### config.mk
export PLATFORM = ihp-sg13g2
export DESIGN_NAME = cube_sum_acc_flat
export DESIGN_NICKNAME = d
export VERILOG_FILES = /design/src/rtl/cube_sum_acc_if.sv /design/src/rtl/cube_sum_acc.sv /design/src/flat_wrapper.sv
export SDC_FILE = /design/constraint.sdc
export NUM_CORES = 1
export LEC_CHECK = 0
export BUFFER_PORTS_ARGS = -buffer_cell sg13g2_buf_2
export CAP_MARGIN = 0
export CORE_AREA = 18 18 87 158
export DETAILED_ROUTE_END_ITERATION = 8
export DIE_AREA = 0 0 105 176
export GPL_TIMING_DRIVEN = 0
export SYNTH_ARGS = -nofsm -noshare
export SYNTH_HDL_FRONTEND = slang
export SYNTH_SLANG_ARGS = --single-unit
### constraint.sdc
create_clock -name clk -period 1.51 [get_ports clk]
set_input_delay 0 -clock clk [delete_from_list [all_inputs] [get_ports clk]]
set_output_delay 0 -clock clk [all_outputs]
set_load 0.02 [all_outputs]
### src/rtl/cube_sum_acc_if.sv
`default_nettype none
// ============================================================================
//  Module   : cube_sum_acc_if
//  Brief    : Cube input stream and sum result handshake bundle.
//  Revision : 1.0
// ============================================================================
interface cube_sum_acc_if #(
    parameter int CW = 12,
    parameter int LW = 4,
    parameter int SW = CW + LW
);
    logic          in_valid;
    logic          in_ready;
    logic [CW-1:0] cube_in;
    logic          out_valid;
    logic          out_ready;
    logic [SW-1:0] sum_out;
    logic [LW-1:0] count_out;

    modport master (
        output in_valid, cube_in, out_ready,
        input  in_ready, out_valid, sum_out, count_out
    );

    modport slave (
        input  in_valid, cube_in, out_ready,
        output in_ready, out_valid, sum_out, count_out
    );
endinterface
`default_nettype wire

### src/rtl/cube_sum_acc.sv
`default_nettype none
// ============================================================================
//  Module   : cube_sum_acc
//  Brief    : Accumulates a run of len cube values and hands back their sum.
//  Revision : 1.0
// ============================================================================
module cube_sum_acc #(
    parameter int N  = 4,
    parameter int CW = 3 * N,
    parameter int LW = 4,
    parameter int SW = CW + LW
) (
    input  wire logic          clk,
    input  wire logic          rst_n,
    input  wire logic          start,
    input  wire logic [LW-1:0] len,
    input  wire logic          clear,
    output logic               busy,
    cube_sum_acc_if.slave      bus
);
    typedef enum logic [1:0] {
        S_IDLE  = 2'd0,
        S_ACCUM = 2'd1,
        S_DONE  = 2'd2
    } state_t;

    state_t        r_state, w_state_nxt;
    logic [SW-1:0] r_sum,   w_sum_nxt;
    logic [LW-1:0] r_count, w_count_nxt;
    logic [LW-1:0] r_len,   w_len_nxt;
    logic [LW-1:0] w_count_inc;

    assign w_count_inc = r_count + 1'b1;

    always_ff @(posedge clk or negedge rst_n) begin
        if (!rst_n) begin
            r_state <= S_IDLE;
            r_sum   <= '0;
            r_count <= '0;
            r_len   <= '0;
        end else begin
            r_state <= w_state_nxt;
            r_sum   <= w_sum_nxt;
            r_count <= w_count_nxt;
            r_len   <= w_len_nxt;
        end
    end

    always_comb begin
        w_state_nxt = r_state;
        w_sum_nxt   = r_sum;
        w_count_nxt = r_count;
        w_len_nxt   = r_len;
        if (clear) begin
            w_state_nxt = S_IDLE;
            w_sum_nxt   = '0;
            w_count_nxt = '0;
        end else begin
            case (r_state)
                S_IDLE: begin
                    if (start) begin
                        w_sum_nxt   = '0;
                        w_count_nxt = '0;
                        if (len != '0) begin
                            w_len_nxt   = len;
                            w_state_nxt = S_ACCUM;
                        end else begin
                            w_state_nxt = S_DONE;
                        end
                    end
                end
                S_ACCUM: begin
                    if (bus.in_valid) begin
                        w_sum_nxt   = r_sum + {{(SW-CW){1'b0}}, bus.cube_in};
                        w_count_nxt = w_count_inc;
                        if (w_count_inc == r_len) begin
                            w_state_nxt = S_DONE;
                        end
                    end
                end
                S_DONE: begin
                    if (bus.out_ready) begin
                        w_state_nxt = S_IDLE;
                    end
                end
                default: w_state_nxt = S_IDLE;
            endcase
        end
    end

    // Every output comes straight from a register or a decode of r_state.
    assign bus.in_ready  = (r_state == S_ACCUM);
    assign bus.out_valid = (r_state == S_DONE);
    assign bus.sum_out   = r_sum;
    assign bus.count_out = r_count;
    assign busy          = (r_state != S_IDLE);
endmodule
`default_nettype wire
### src/flat_wrapper.sv
// flat-port wrapper written by rule: the top's interface ports become plain ports
module cube_sum_acc_flat 
#(
    parameter int N  = 4,
    parameter int CW = 3 * N,
    parameter int LW = 4,
    parameter int SW = CW + LW
)
  (clk, rst_n, start, len, clear, busy, bus_in_valid, bus_cube_in, bus_out_ready, bus_in_ready, bus_out_valid, bus_sum_out, bus_count_out);
  cube_sum_acc_if #(.CW(CW), .LW(LW), .SW(SW)) bus_i ();
  input  wire logic clk;
  input  wire logic rst_n;
  input  wire logic start;
  input  wire logic [LW-1:0] len;
  input  wire logic clear;
  output logic busy;
  input wire logic [$bits(bus_i.in_valid)-1:0] bus_in_valid;
  input wire logic [$bits(bus_i.cube_in)-1:0] bus_cube_in;
  input wire logic [$bits(bus_i.out_ready)-1:0] bus_out_ready;
  output wire logic [$bits(bus_i.in_ready)-1:0] bus_in_ready;
  output wire logic [$bits(bus_i.out_valid)-1:0] bus_out_valid;
  output wire logic [$bits(bus_i.sum_out)-1:0] bus_sum_out;
  output wire logic [$bits(bus_i.count_out)-1:0] bus_count_out;
  assign bus_i.in_valid = bus_in_valid;
  assign bus_i.cube_in = bus_cube_in;
  assign bus_i.out_ready = bus_out_ready;
  assign bus_in_ready = bus_i.in_ready;
  assign bus_out_valid = bus_i.out_valid;
  assign bus_sum_out = bus_i.sum_out;
  assign bus_count_out = bus_i.count_out;
  cube_sum_acc #(.N(N), .CW(CW), .LW(LW), .SW(SW)) u_core (.clk(clk), .rst_n(rst_n), .start(start), .len(len), .clear(clear), .busy(busy), .bus(bus_i));
endmodule
==> results.yml, run 1 <==
status:
  outcome: "finished with violations"
  violations: "setup timing"
timing:
  worstMarginPinSlew_ps: 247
  setup_viol_count_final: 9
  fmax_mhz: 602
  hold_viol: 0
  finalCriticalPeriod_ps: 1660
  rsz0062_at_grt: "yes"
  fin_crit_sh_pct: 110
  setup_ws_ps: -151
  fin_setup_tns_ps: -865
  drv_fanout: 0
  slew_viol_final: 0
  relSlewSlack_pct: 90.1
  finClkSkew_ps: 7.22
drt:
  postRouteAntennaNets: 0
  dr.pass1.iters: 4
  detail_route.wl_per_cell_um: 23.3
  vias: 1637
  drc_errors: 0
  drt_iter0_markers: 99
  routed_wl_mm: 6.73
  viasPerCell: 5.66
pwr:
  p_leak_uw: 0.360
  power.density_nw_per_um2: 409
  ir_worst_vdd_uv: 3070
final_layout:
  final_common_cell: "buf_2"
  fin_util_pct: 40.9
  drive_gt1_share_pct: 21.8
  finalNetCount: 310
  num_antenna_cells: 0
  fillers: 614
  finalNonFillerCells: 289
  final_cell_mix: "46 x buf_2, 31 x o21ai_1, 24 x nand2_1, 24 x dfrbpq_1, 23 x buf_1"
  syn2layout_area_growth_pct: 25.2
  fin_area_um2: 3820
run:
  cap_violations: 0
global_route:
  grt_overflow_total: 0
  antenna_found_initial: 0
  grt_pass1_wl_mm: 10.7
  grt_pass1_vias: 1612
  grt_usage_pct: 5.25
  grt_max_degree: 9
hold_path:
  min-delay-path-class: "in -> reg"
  min_path_cells: 3
  min_to: "u_core.bus.sum_out[0]"
  min_from: "bus_cube_in[0]"
synth:
  netlist_area_um2: 3050
  ys_seq_area_share_pct: 41.8
  ys_ff_latch: 26
  syn_area_per_cell_um2: 14.5
  yosysWarnings: 1
  postSynthCellCount: 211
  synth_nets: 233
  synth_cell_types: 26
place:
  placed_cells: 264
  io_buffers: 44
  place.gp.congestion: 0.488
  place_ws_ps: -237
  hpwlAfterDp_mm: 5.24
  place_area_um2: 3520
clock_network:
  cts_sinks: 26
  ctsLongestPathBuffers: 2
  path_clk_slew_ps: 50
  cts_buffers: 5
  cts_tree: "built"
  cts_root_buffer: "buf_4"
  clk_latency_ps: 200
  htree_num_levels: 2
worst_setup_path:
  rr_endpoint: "u_core.bus.sum_out[14]"
  timing.rr.start: "u_core.bus.sum_out[1]"
  crit_required_ps: 1590
  cp_max_fo: 5
  start_kind: "flop"
  r2r_setup_slack_ps: -150
  arrival_ps: 1740
  r2r_cells: 12
  critPathKind: "reg -> reg"
  worstSetupEndpointType: "flop"
floorplan:
  die_area_um2: 18500
  taps: 0
  die_h_um: 176
  initial_core_util_pct: 32.7
  dieWidth_um: 105
  rows: 36
  coreArea_um2: 9340
  ios: 45
power by group:
part	total (uW)	switching, uW	internal [uW]
logic	255	141	114
registers	1020	26.7	989
clock network	292	157	134
per-layer routing:
metal / part of all wire, % / up-vias / GRT usage (%) / wire, um
Metal2: 60 / 698 / 15.3 / 4070
Metal4: 2.2 / 0 / 0 / 148
Metal1: - / 907 / - / -
Metal3: 37 / 32 / 6.72 / 2510
Metal5: 0 / - / 0 / 0
repair_timing:
action | in CTS | in global routing
setup buffers | 10 | 3
gates resized for setup | 3 | 3
gates cloned | 0 | 0
setup endpoints to repair | 8 | 14
hold buffers | 2 | 3
pin swaps | 12 | 11
hold endpoints to repair | 2 | 3
worst max-delay path: stages (launching register included):
cell	delay [ps]
dfrbpq_2	210
a21oi_2	60
o21ai_1	110
a221oi_1	160
buf_2	120
nor4_2	40
nor4_2	180
nand3_1	160
nand3_1	90
buf_4	110
a21oi_2	80
o21ai_1	100
mux2_1	110
worst max-delay path by stage:
stage                     startpoint                     end  cells after the start
3_3_place_gp   u_core.bus.sum_out[0]  u_core.bus.sum_out[10]                     10
4_1_cts        u_core.bus.sum_out[1]  u_core.bus.sum_out[14]                     12
2_1_floorplan  u_core.bus.sum_out[0]  u_core.bus.sum_out[10]                     10
6_report       u_core.bus.sum_out[1]  u_core.bus.sum_out[14]                     12
5_1_grt        u_core.bus.sum_out[1]  u_core.bus.sum_out[14]                     12
3_5_place_dp   u_core.bus.sum_out[0]  u_core.bus.sum_out[10]                     10
registers in the layout (all words and copies together), names as in the netlist:
register              cells
u_core.bus.sum_out       16
u_core.bus.count_out      4
u_core.r_len              4
u_core.r_state            2
stage by stage:
step           hold WS, ps  power [uW]
2_1_floorplan         58.7        1170
3_3_place_gp           149        1260
3_5_place_dp           144        1270
4_1_cts               1.32        1560
5_1_grt               22.3        1630
6_report              5.24        1560
cells by family after synthesis:
logic type,after synthesis,synth area share [%]
and+or+nand+nor,87,25.0
AOI/OAI and AO/OA,63,20.2
DFF,26,41.8
xor gates and xnor gates,15,7.14
buffers and inverters,15,2.91
muxes,5,2.97
cells in the mapped netlist:
library cell,n,area (um2)
a21o_1,6,76.2
a21oi_1,21,191
a21oi_2,2,29.0
a221oi_1,2,29.0
a22oi_1,1,10.8
and2_1,6,54.4
and3_1,1,12.7
buf_1,4,29.0
dfrbpq_1,26,1270
inv_1,11,59.9
mux2_1,5,90.7
nand2_1,25,181
nand2b_1,4,36.3
nand3_1,7,63.5
nand3b_1,1,12.7
nor2_1,14,102
nor2b_1,4,36.3
nor2b_2,1,12.7
nor3_1,9,81.6
nor4_1,3,32.7
nor4_2,1,21.8
o21ai_1,31,281
or2_1,7,63.5
or3_1,4,50.8
xnor2_1,9,131
xor2_1,6,87.1
area by class of cell:
class                      count  area [um2]  share of cell area (%)
multi-input combinational    170        1720                    45.0
sequential                    26        1280                    33.5
timing repair buffer          70         644                    16.9
clock buffer                   6        79.8                    2.09
inverter                      11        59.9                    1.57
buffer                         4        29.0                   0.760
clock inverter                 2        10.9                   0.285
(Power assumes the default switching activity.)
==> run 2: changes to the inputs <==
==> constraint.sdc (replaced) <==
create_clock -name clk -period 1.8 [get_ports clk]
set_input_delay 0.18 -clock clk [delete_from_list [all_inputs] [get_ports clk]]
set_output_delay 0.18 -clock clk [all_outputs]
set_load 0.02 [all_outputs]
==> run 2 against run 1 <==
Compared with the run above: the flow now finishes without violations; routed wire length grew 1.9%; cell area down 4.6%; critical path depth down 2; maximum frequency decreased by 3.7%; total power shrank 18%; sequential share of layout area up 1.6 points; clock-buffer cell count decreased by 1; critical path type unchanged; largest cell class unchanged; largest power group unchanged.
==> results.yml, run 2 (synthesized netlist as in run 1, its figures left out) <==
status:
  outcome: "completed"
global_route:
  grt_pass1_vias: 1548
  grt_max_degree: 9
  grt_pass1_wl_mm: 10.6
  grt_usage_pct: 5.29
  antenna_found_initial: 0
  grt_overflow_total: 0
final_layout:
  drive_gt1_share_pct: 20.4
  final_cell_mix: "44 x buf_2, 31 x o21ai_1, 25 x nand2_1, 24 x dfrbpq_1, 21 x a21oi_1"
  fillers: 641
  fin_area_um2: 3640
  fin_util_pct: 39.0
  largest_register_ffs: 16
  final_common_cell: "buf_2"
  syn2layout_area_growth_pct: 19.4
  num_antenna_cells: 0
  finalNetCount: 297
  finalNonFillerCells: 275
pwr:
  p_leak_uw: 0.363
  swShare_pct: 20.6
  power.density_nw_per_um2: 354
  p_comb_share_pct: 15.5
  clockPowerShare_pct: 18.2
  power_uw: 1290
  seqPwrFrac_pct: 66.3
  cellInternalPower_uw: 1020
  ir_worst_vdd_uv: 1790
  p_sw_uw: 265
timing:
  hold_viol: 0
  worstMarginPinSlew_ps: 261
  finalCriticalPeriod_ps: 1720
  relSlewSlack_pct: 89.6
  setup_ws_ps: 75.7
  fmax_mhz: 580
  drv_fanout: 0
  finClkSkew_ps: 2.02
  fin_crit_sh_pct: 95.8
  setup_viol_count_final: 0
  slew_viol_final: 0
place:
  placed_cells: 264
  io_buffers: 44
  hpwlAfterDp_mm: 5.62
  place_ws_ps: -28.2
  place.gp.congestion: 0.481
  place_area_um2: 3510
worst_setup_path:
  critPathKind: "reg -> reg"
  crit_required_ps: 1870
  start_kind: "flop"
  worstSetupEndpointType: "flop"
  r2r_setup_slack_ps: 80
  arrival_ps: 1790
  cp_max_fo: 6
drt:
  vias: 1580
  viasPerCell: 5.75
  routed_wl_mm: 6.86
  detail_route.wl_per_cell_um: 24.9
  drt_iter0_markers: 74
  dr.pass1.iters: 4
  postRouteAntennaNets: 0
  drc_errors: 0
clock_network:
  htree_num_levels: 2
  cts_buffers: 5
  cts_root_buffer: "buf_4"
  path_clk_slew_ps: 50
  cts_tree: "built"
  cts_sinks: 26
  ctsLongestPathBuffers: 2
  clk_latency_ps: 190
  postCtsHoldBufs: 0
floorplan:
  taps: 0
  coreArea_um2: 9340
  dieWidth_um: 105
  rows: 36
  die_area_um2: 18500
  ios: 45
  initial_core_util_pct: 32.7
  die_h_um: 176
hold_path:
  min-delay-path-class: "in -> reg"
run:
  cap_violations: 0
[run 2: cell count changes in the layout (fill, tap and decap cells not counted), sizes merged]
cell         change
buf              -9
dlygate4sd3      -5
[run 2: routing by layer]
metal	part of all wire, %	GRT usage, %	vias to the layer above	wire, um
Metal2	65	16.5	681	4470
Metal1	-	-	880	-
Metal4	1.8	0.129	0	120
Metal3	33	5.86	19	2260
Metal5	0	0	-	0
[run 2: worst max-delay path: stages (launching register included)]
cell and delay, ps:
dfrbpq_2 220, a21oi_2 80, o21ai_1 120, a221oi_1 270, nor4_1 130, nor4_2 180
o21ai_1 130, o21ai_1 130, xor2_1 160, a21oi_1 90, o21ai_1 90
[run 2: stage by stage]
stage          hold WS, ps  setup TNS (ps)
2_1_floorplan          239               0
3_5_place_dp           300           -66.1
3_3_place_gp           300               0
5_1_grt                128           -17.1
4_1_cts                128               0
6_report               132               0
[run 2: layout make-up]
cell class	instances	area (um2)	area share, %
inverter	11	59.9	1.64
sequential	26	1280	35.1
clock inverter	2	10.9	0.299
clock buffer	5	72.6	1.99
buffer	4	29.0	0.797
timing repair buffer	57	494	13.6
multi-input combinational	170	1700	46.6
[run 2: power groups by stage]
stage                     clock (uW)  combinational, uW  sequential, uW
after floorplan                    0                113             869
after global placement             0                185             868
after detailed placement           0                199             865
after CTS                        238                200             854
after global routing             264                222             857
final                            234                200             854
[run 2: final timing paths]
kind	startpoint	depth (start not counted)	endpoint
max reg2reg	u_core.bus.sum_out[0]	10	u_core.bus.sum_out[10]
min reg2reg	u_core.bus.count_out[3]	2	u_core.bus.count_out[3]
min in group asynchronous	rst_n	2	u_core.bus.sum_out[9]
max	u_core.bus.sum_out[0]	10	u_core.bus.sum_out[10]
max in group asynchronous	rst_n	4	u_core.r_len[0]
min	clear	2	u_core.r_state[1]
[run 2: timing repair]
item,4_1_cts,5_1_grt
endpoints found under the setup margin,4,5
gates resized for setup,0,3
setup buffers,1,3
pin swaps,2,8
==> run 3: changes to the inputs <==
--- a/config.mk
+++ b/config.mk
@@ -8,6 +8,7 @@
 export BUFFER_PORTS_ARGS = -buffer_cell sg13g2_buf_2
 export CAP_MARGIN = 0
 export CORE_AREA = 18 18 87 158
+export CTS_BUF_LIST = sg13g2_buf_8
 export DETAILED_ROUTE_END_ITERATION = 8
 export DIE_AREA = 0 0 105 176
 export GPL_TIMING_DRIVEN = 0
==> run 3 against run 2 <==
Compared with the run above: sequential share of layout area is 0.46 points lower; non-clock buffer count stayed put; register-to-register slack hardly changed; hold slack better by 51 ps; routed wire length is 0.34% higher; via count is 1.9% higher.
==> results.yml, run 3 (synthesized netlist as in run 1, its figures left out) <==
status:
  outcome: "completed"
timing:
  worstMarginPinSlew_ps: 260
  finClkSkew_ps: 1.32
  drv_fanout: 0
  fmax_mhz: 582
  hold_viol: 0
  setup_viol_count_final: 0
  setup_ws_ps: 81.3
  finalCriticalPeriod_ps: 1720
  relSlewSlack_pct: 89.6
  fin_crit_sh_pct: 95.5
  slew_viol_final: 0
global_route:
  antenna_found_initial: 0
  grt_pass1_vias: 1545
  grt_usage_pct: 5.37
  grt-busiest-layer: "Metal2"
  grt_max_degree: 9
  grtUsagemetal4_pct: 0.129
  grt_pass1_wl_mm: 10.7
  metal3_usage_pct: 5.80
  grtUsagemetal2_pct: 16.9
  grt_overflow_total: 0
final_layout:
  finalNetCount: 297
  fin_util_pct: 39.5
  syn2layout_area_growth_pct: 20.8
  fillers: 640
  fin_area_um2: 3690
  final_cell_mix: "44 x buf_2, 31 x o21ai_1, 25 x nand2_1, 25 x dfrbpq_1, 21 x a21oi_1"
  drive_gt1_share_pct: 20.0
  final_common_cell: "buf_2"
  finalNonFillerCells: 275
  largest_register_ffs: 16
  num_antenna_cells: 0
floorplan:
  initial_core_util_pct: 32.7
  die_h_um: 176
  coreArea_um2: 9340
  die_area_um2: 18500
  ios: 45
  rows: 36
  dieWidth_um: 105
  taps: 0
pwr:
  ir_worst_vdd_uv: 2190
  p_sw_uw: 282
  seqPwrFrac_pct: 60.8
  cellInternalPower_uw: 1130
  p_leak_uw: 0.362
  clockPowerShare_pct: 25.1
  p_comb_share_pct: 14.1
  power.density_nw_per_um2: 383
  swShare_pct: 20.0
worst_setup_path:
  cp_num_buf_inv: 0
  path_cells: "a21oi_2 -> o21ai_1 -> a221oi_1 -> nor4_1 -> nor4_2 -> o21ai_1 -> o21ai_1 -> xor2_1 -> a21oi_1 -> o21ai_1"
  cp_slowest_stage_delay_ps: 270
  cp_max_fo: 6
  critPathKind: "reg -> reg"
  critPathTopFamily: "compound AO/OA/AOI/OAI gates"
  worstSetupEndpointType: "flop"
  start_kind: "flop"
  crit_required_ps: 1820
  arrival_ps: 1740
  path_common_cell: "o21ai_1"
  slowest_stage: "a221oi_1"
drt:
  dr.pass1.iters: 4
  postRouteAntennaNets: 0
  routed_wl_mm: 6.88
  drt_iter0_markers: 81
  viasPerCell: 5.85
  vias: 1610
  drc_errors: 0
  detail_route.wl_per_cell_um: 25.0
clock_network:
  cts_tree: "built"
  cts_sinks: 26
  postCtsHoldBufs: 0
  htree_num_levels: 2
  cts_buffers: 5
  cts_root_buffer: "buf_8"
  ctsLongestPathBuffers: 2
  clk_latency_ps: 140
  path_clk_slew_ps: 30
place:
  io_buffers: 44
  place_ws_ps: -28.2
  place.gp.congestion: 0.481
  placed_cells: 264
  place_area_um2: 3510
  hpwlAfterDp_mm: 5.62
hold_path:
  min-delay-path-class: "in -> reg"
run:
  cap_violations: 0
## run 3: changes by cell type in the layout (fill, tap and decap cells not counted)
cell / previous run / this run
buf_4: 5 / 0
buf_8: 0 / 5
dfrbpq_1: 24 / 25
dfrbpq_2: 2 / 1
## run 3: layout make-up
| class | instances | area [um2] | area share (%) |
|---|---|---|---|
| inverters | 11 | 59.9 | 1.62 |
| clock inverters | 2 | 10.9 | 0.295 |
| repair buffers | 57 | 494 | 13.4 |
| flip-flops and latches | 26 | 1280 | 34.6 |
| clock buffers | 5 | 118 | 3.20 |
| multi-input cells | 170 | 1700 | 46.1 |
| plain buffers | 4 | 29.0 | 0.788 |
## run 3: per-stage QoR
| step | hold slack [ps] | setup TNS, ps | total power (uW) |
|---|---|---|---|
| final | 183 | 0 | 1410 |
| after global routing | 185 | -14.3 | 1470 |
| after CTS | 179 | 0 | 1420 |
| after detailed placement | 300 | -66.1 | 1060 |
| after global placement | 300 | 0 | 1050 |
| after floorplan | 239 | 0 | 982 |
## run 3: timing repair
action | in CTS | in global routing
setup buffers | 1 | 3
pin swaps | 1 | 7
setup endpoints to repair | 3 | 5
gates resized for setup | 0 | 2
## run 3: worst paths after layout
| path | from | end | slack [ps] | depth (start not counted) |
|---|---|---|---|---|
| setup / recovery | u_core.bus.sum_out[0] | u_core.bus.sum_out[10] | 80 | 10 |
| hold / removal | clear | u_core.r_state[1] | 180 | 2 |
| setup reg to reg | u_core.bus.sum_out[0] | u_core.bus.sum_out[10] | 80 | 10 |
| hold reg to reg | u_core.bus.count_out[3] | u_core.bus.count_out[3] | 310 | 2 |
| max in group asynchronous | rst_n | u_core.bus.count_out[1] | 860 | 4 |
| min in group asynchronous | rst_n | u_core.bus.sum_out[9] | 370 | 2 |
## run 3: power groups by stage
stage,sequential (uW),clock [uW],combinational (uW)
2_1_floorplan,869,0,113
3_3_place_gp,868,0,185
3_5_place_dp,865,0,199
4_1_cts,858,360,200
5_1_grt,862,385,222
6_report,858,354,199
## run 3: layer usage
| layer | share of wire, % | wire length (um) |
|---|---|---|
| Metal2 | 64 | 4410 |
| Metal5 | 0 | 0 |
| Metal3 | 33 | 2280 |
| Metal4 | 2.7 | 185 |
## run 3: worst reg2reg max path: stages (launching register included)
cell	delay [ps]
dfrbpq_2	210
a21oi_2	80
o21ai_1	120
a221oi_1	270
nor4_1	130
nor4_2	190
o21ai_1	140
o21ai_1	130
xor2_1	150
a21oi_1	90
o21ai_1	90
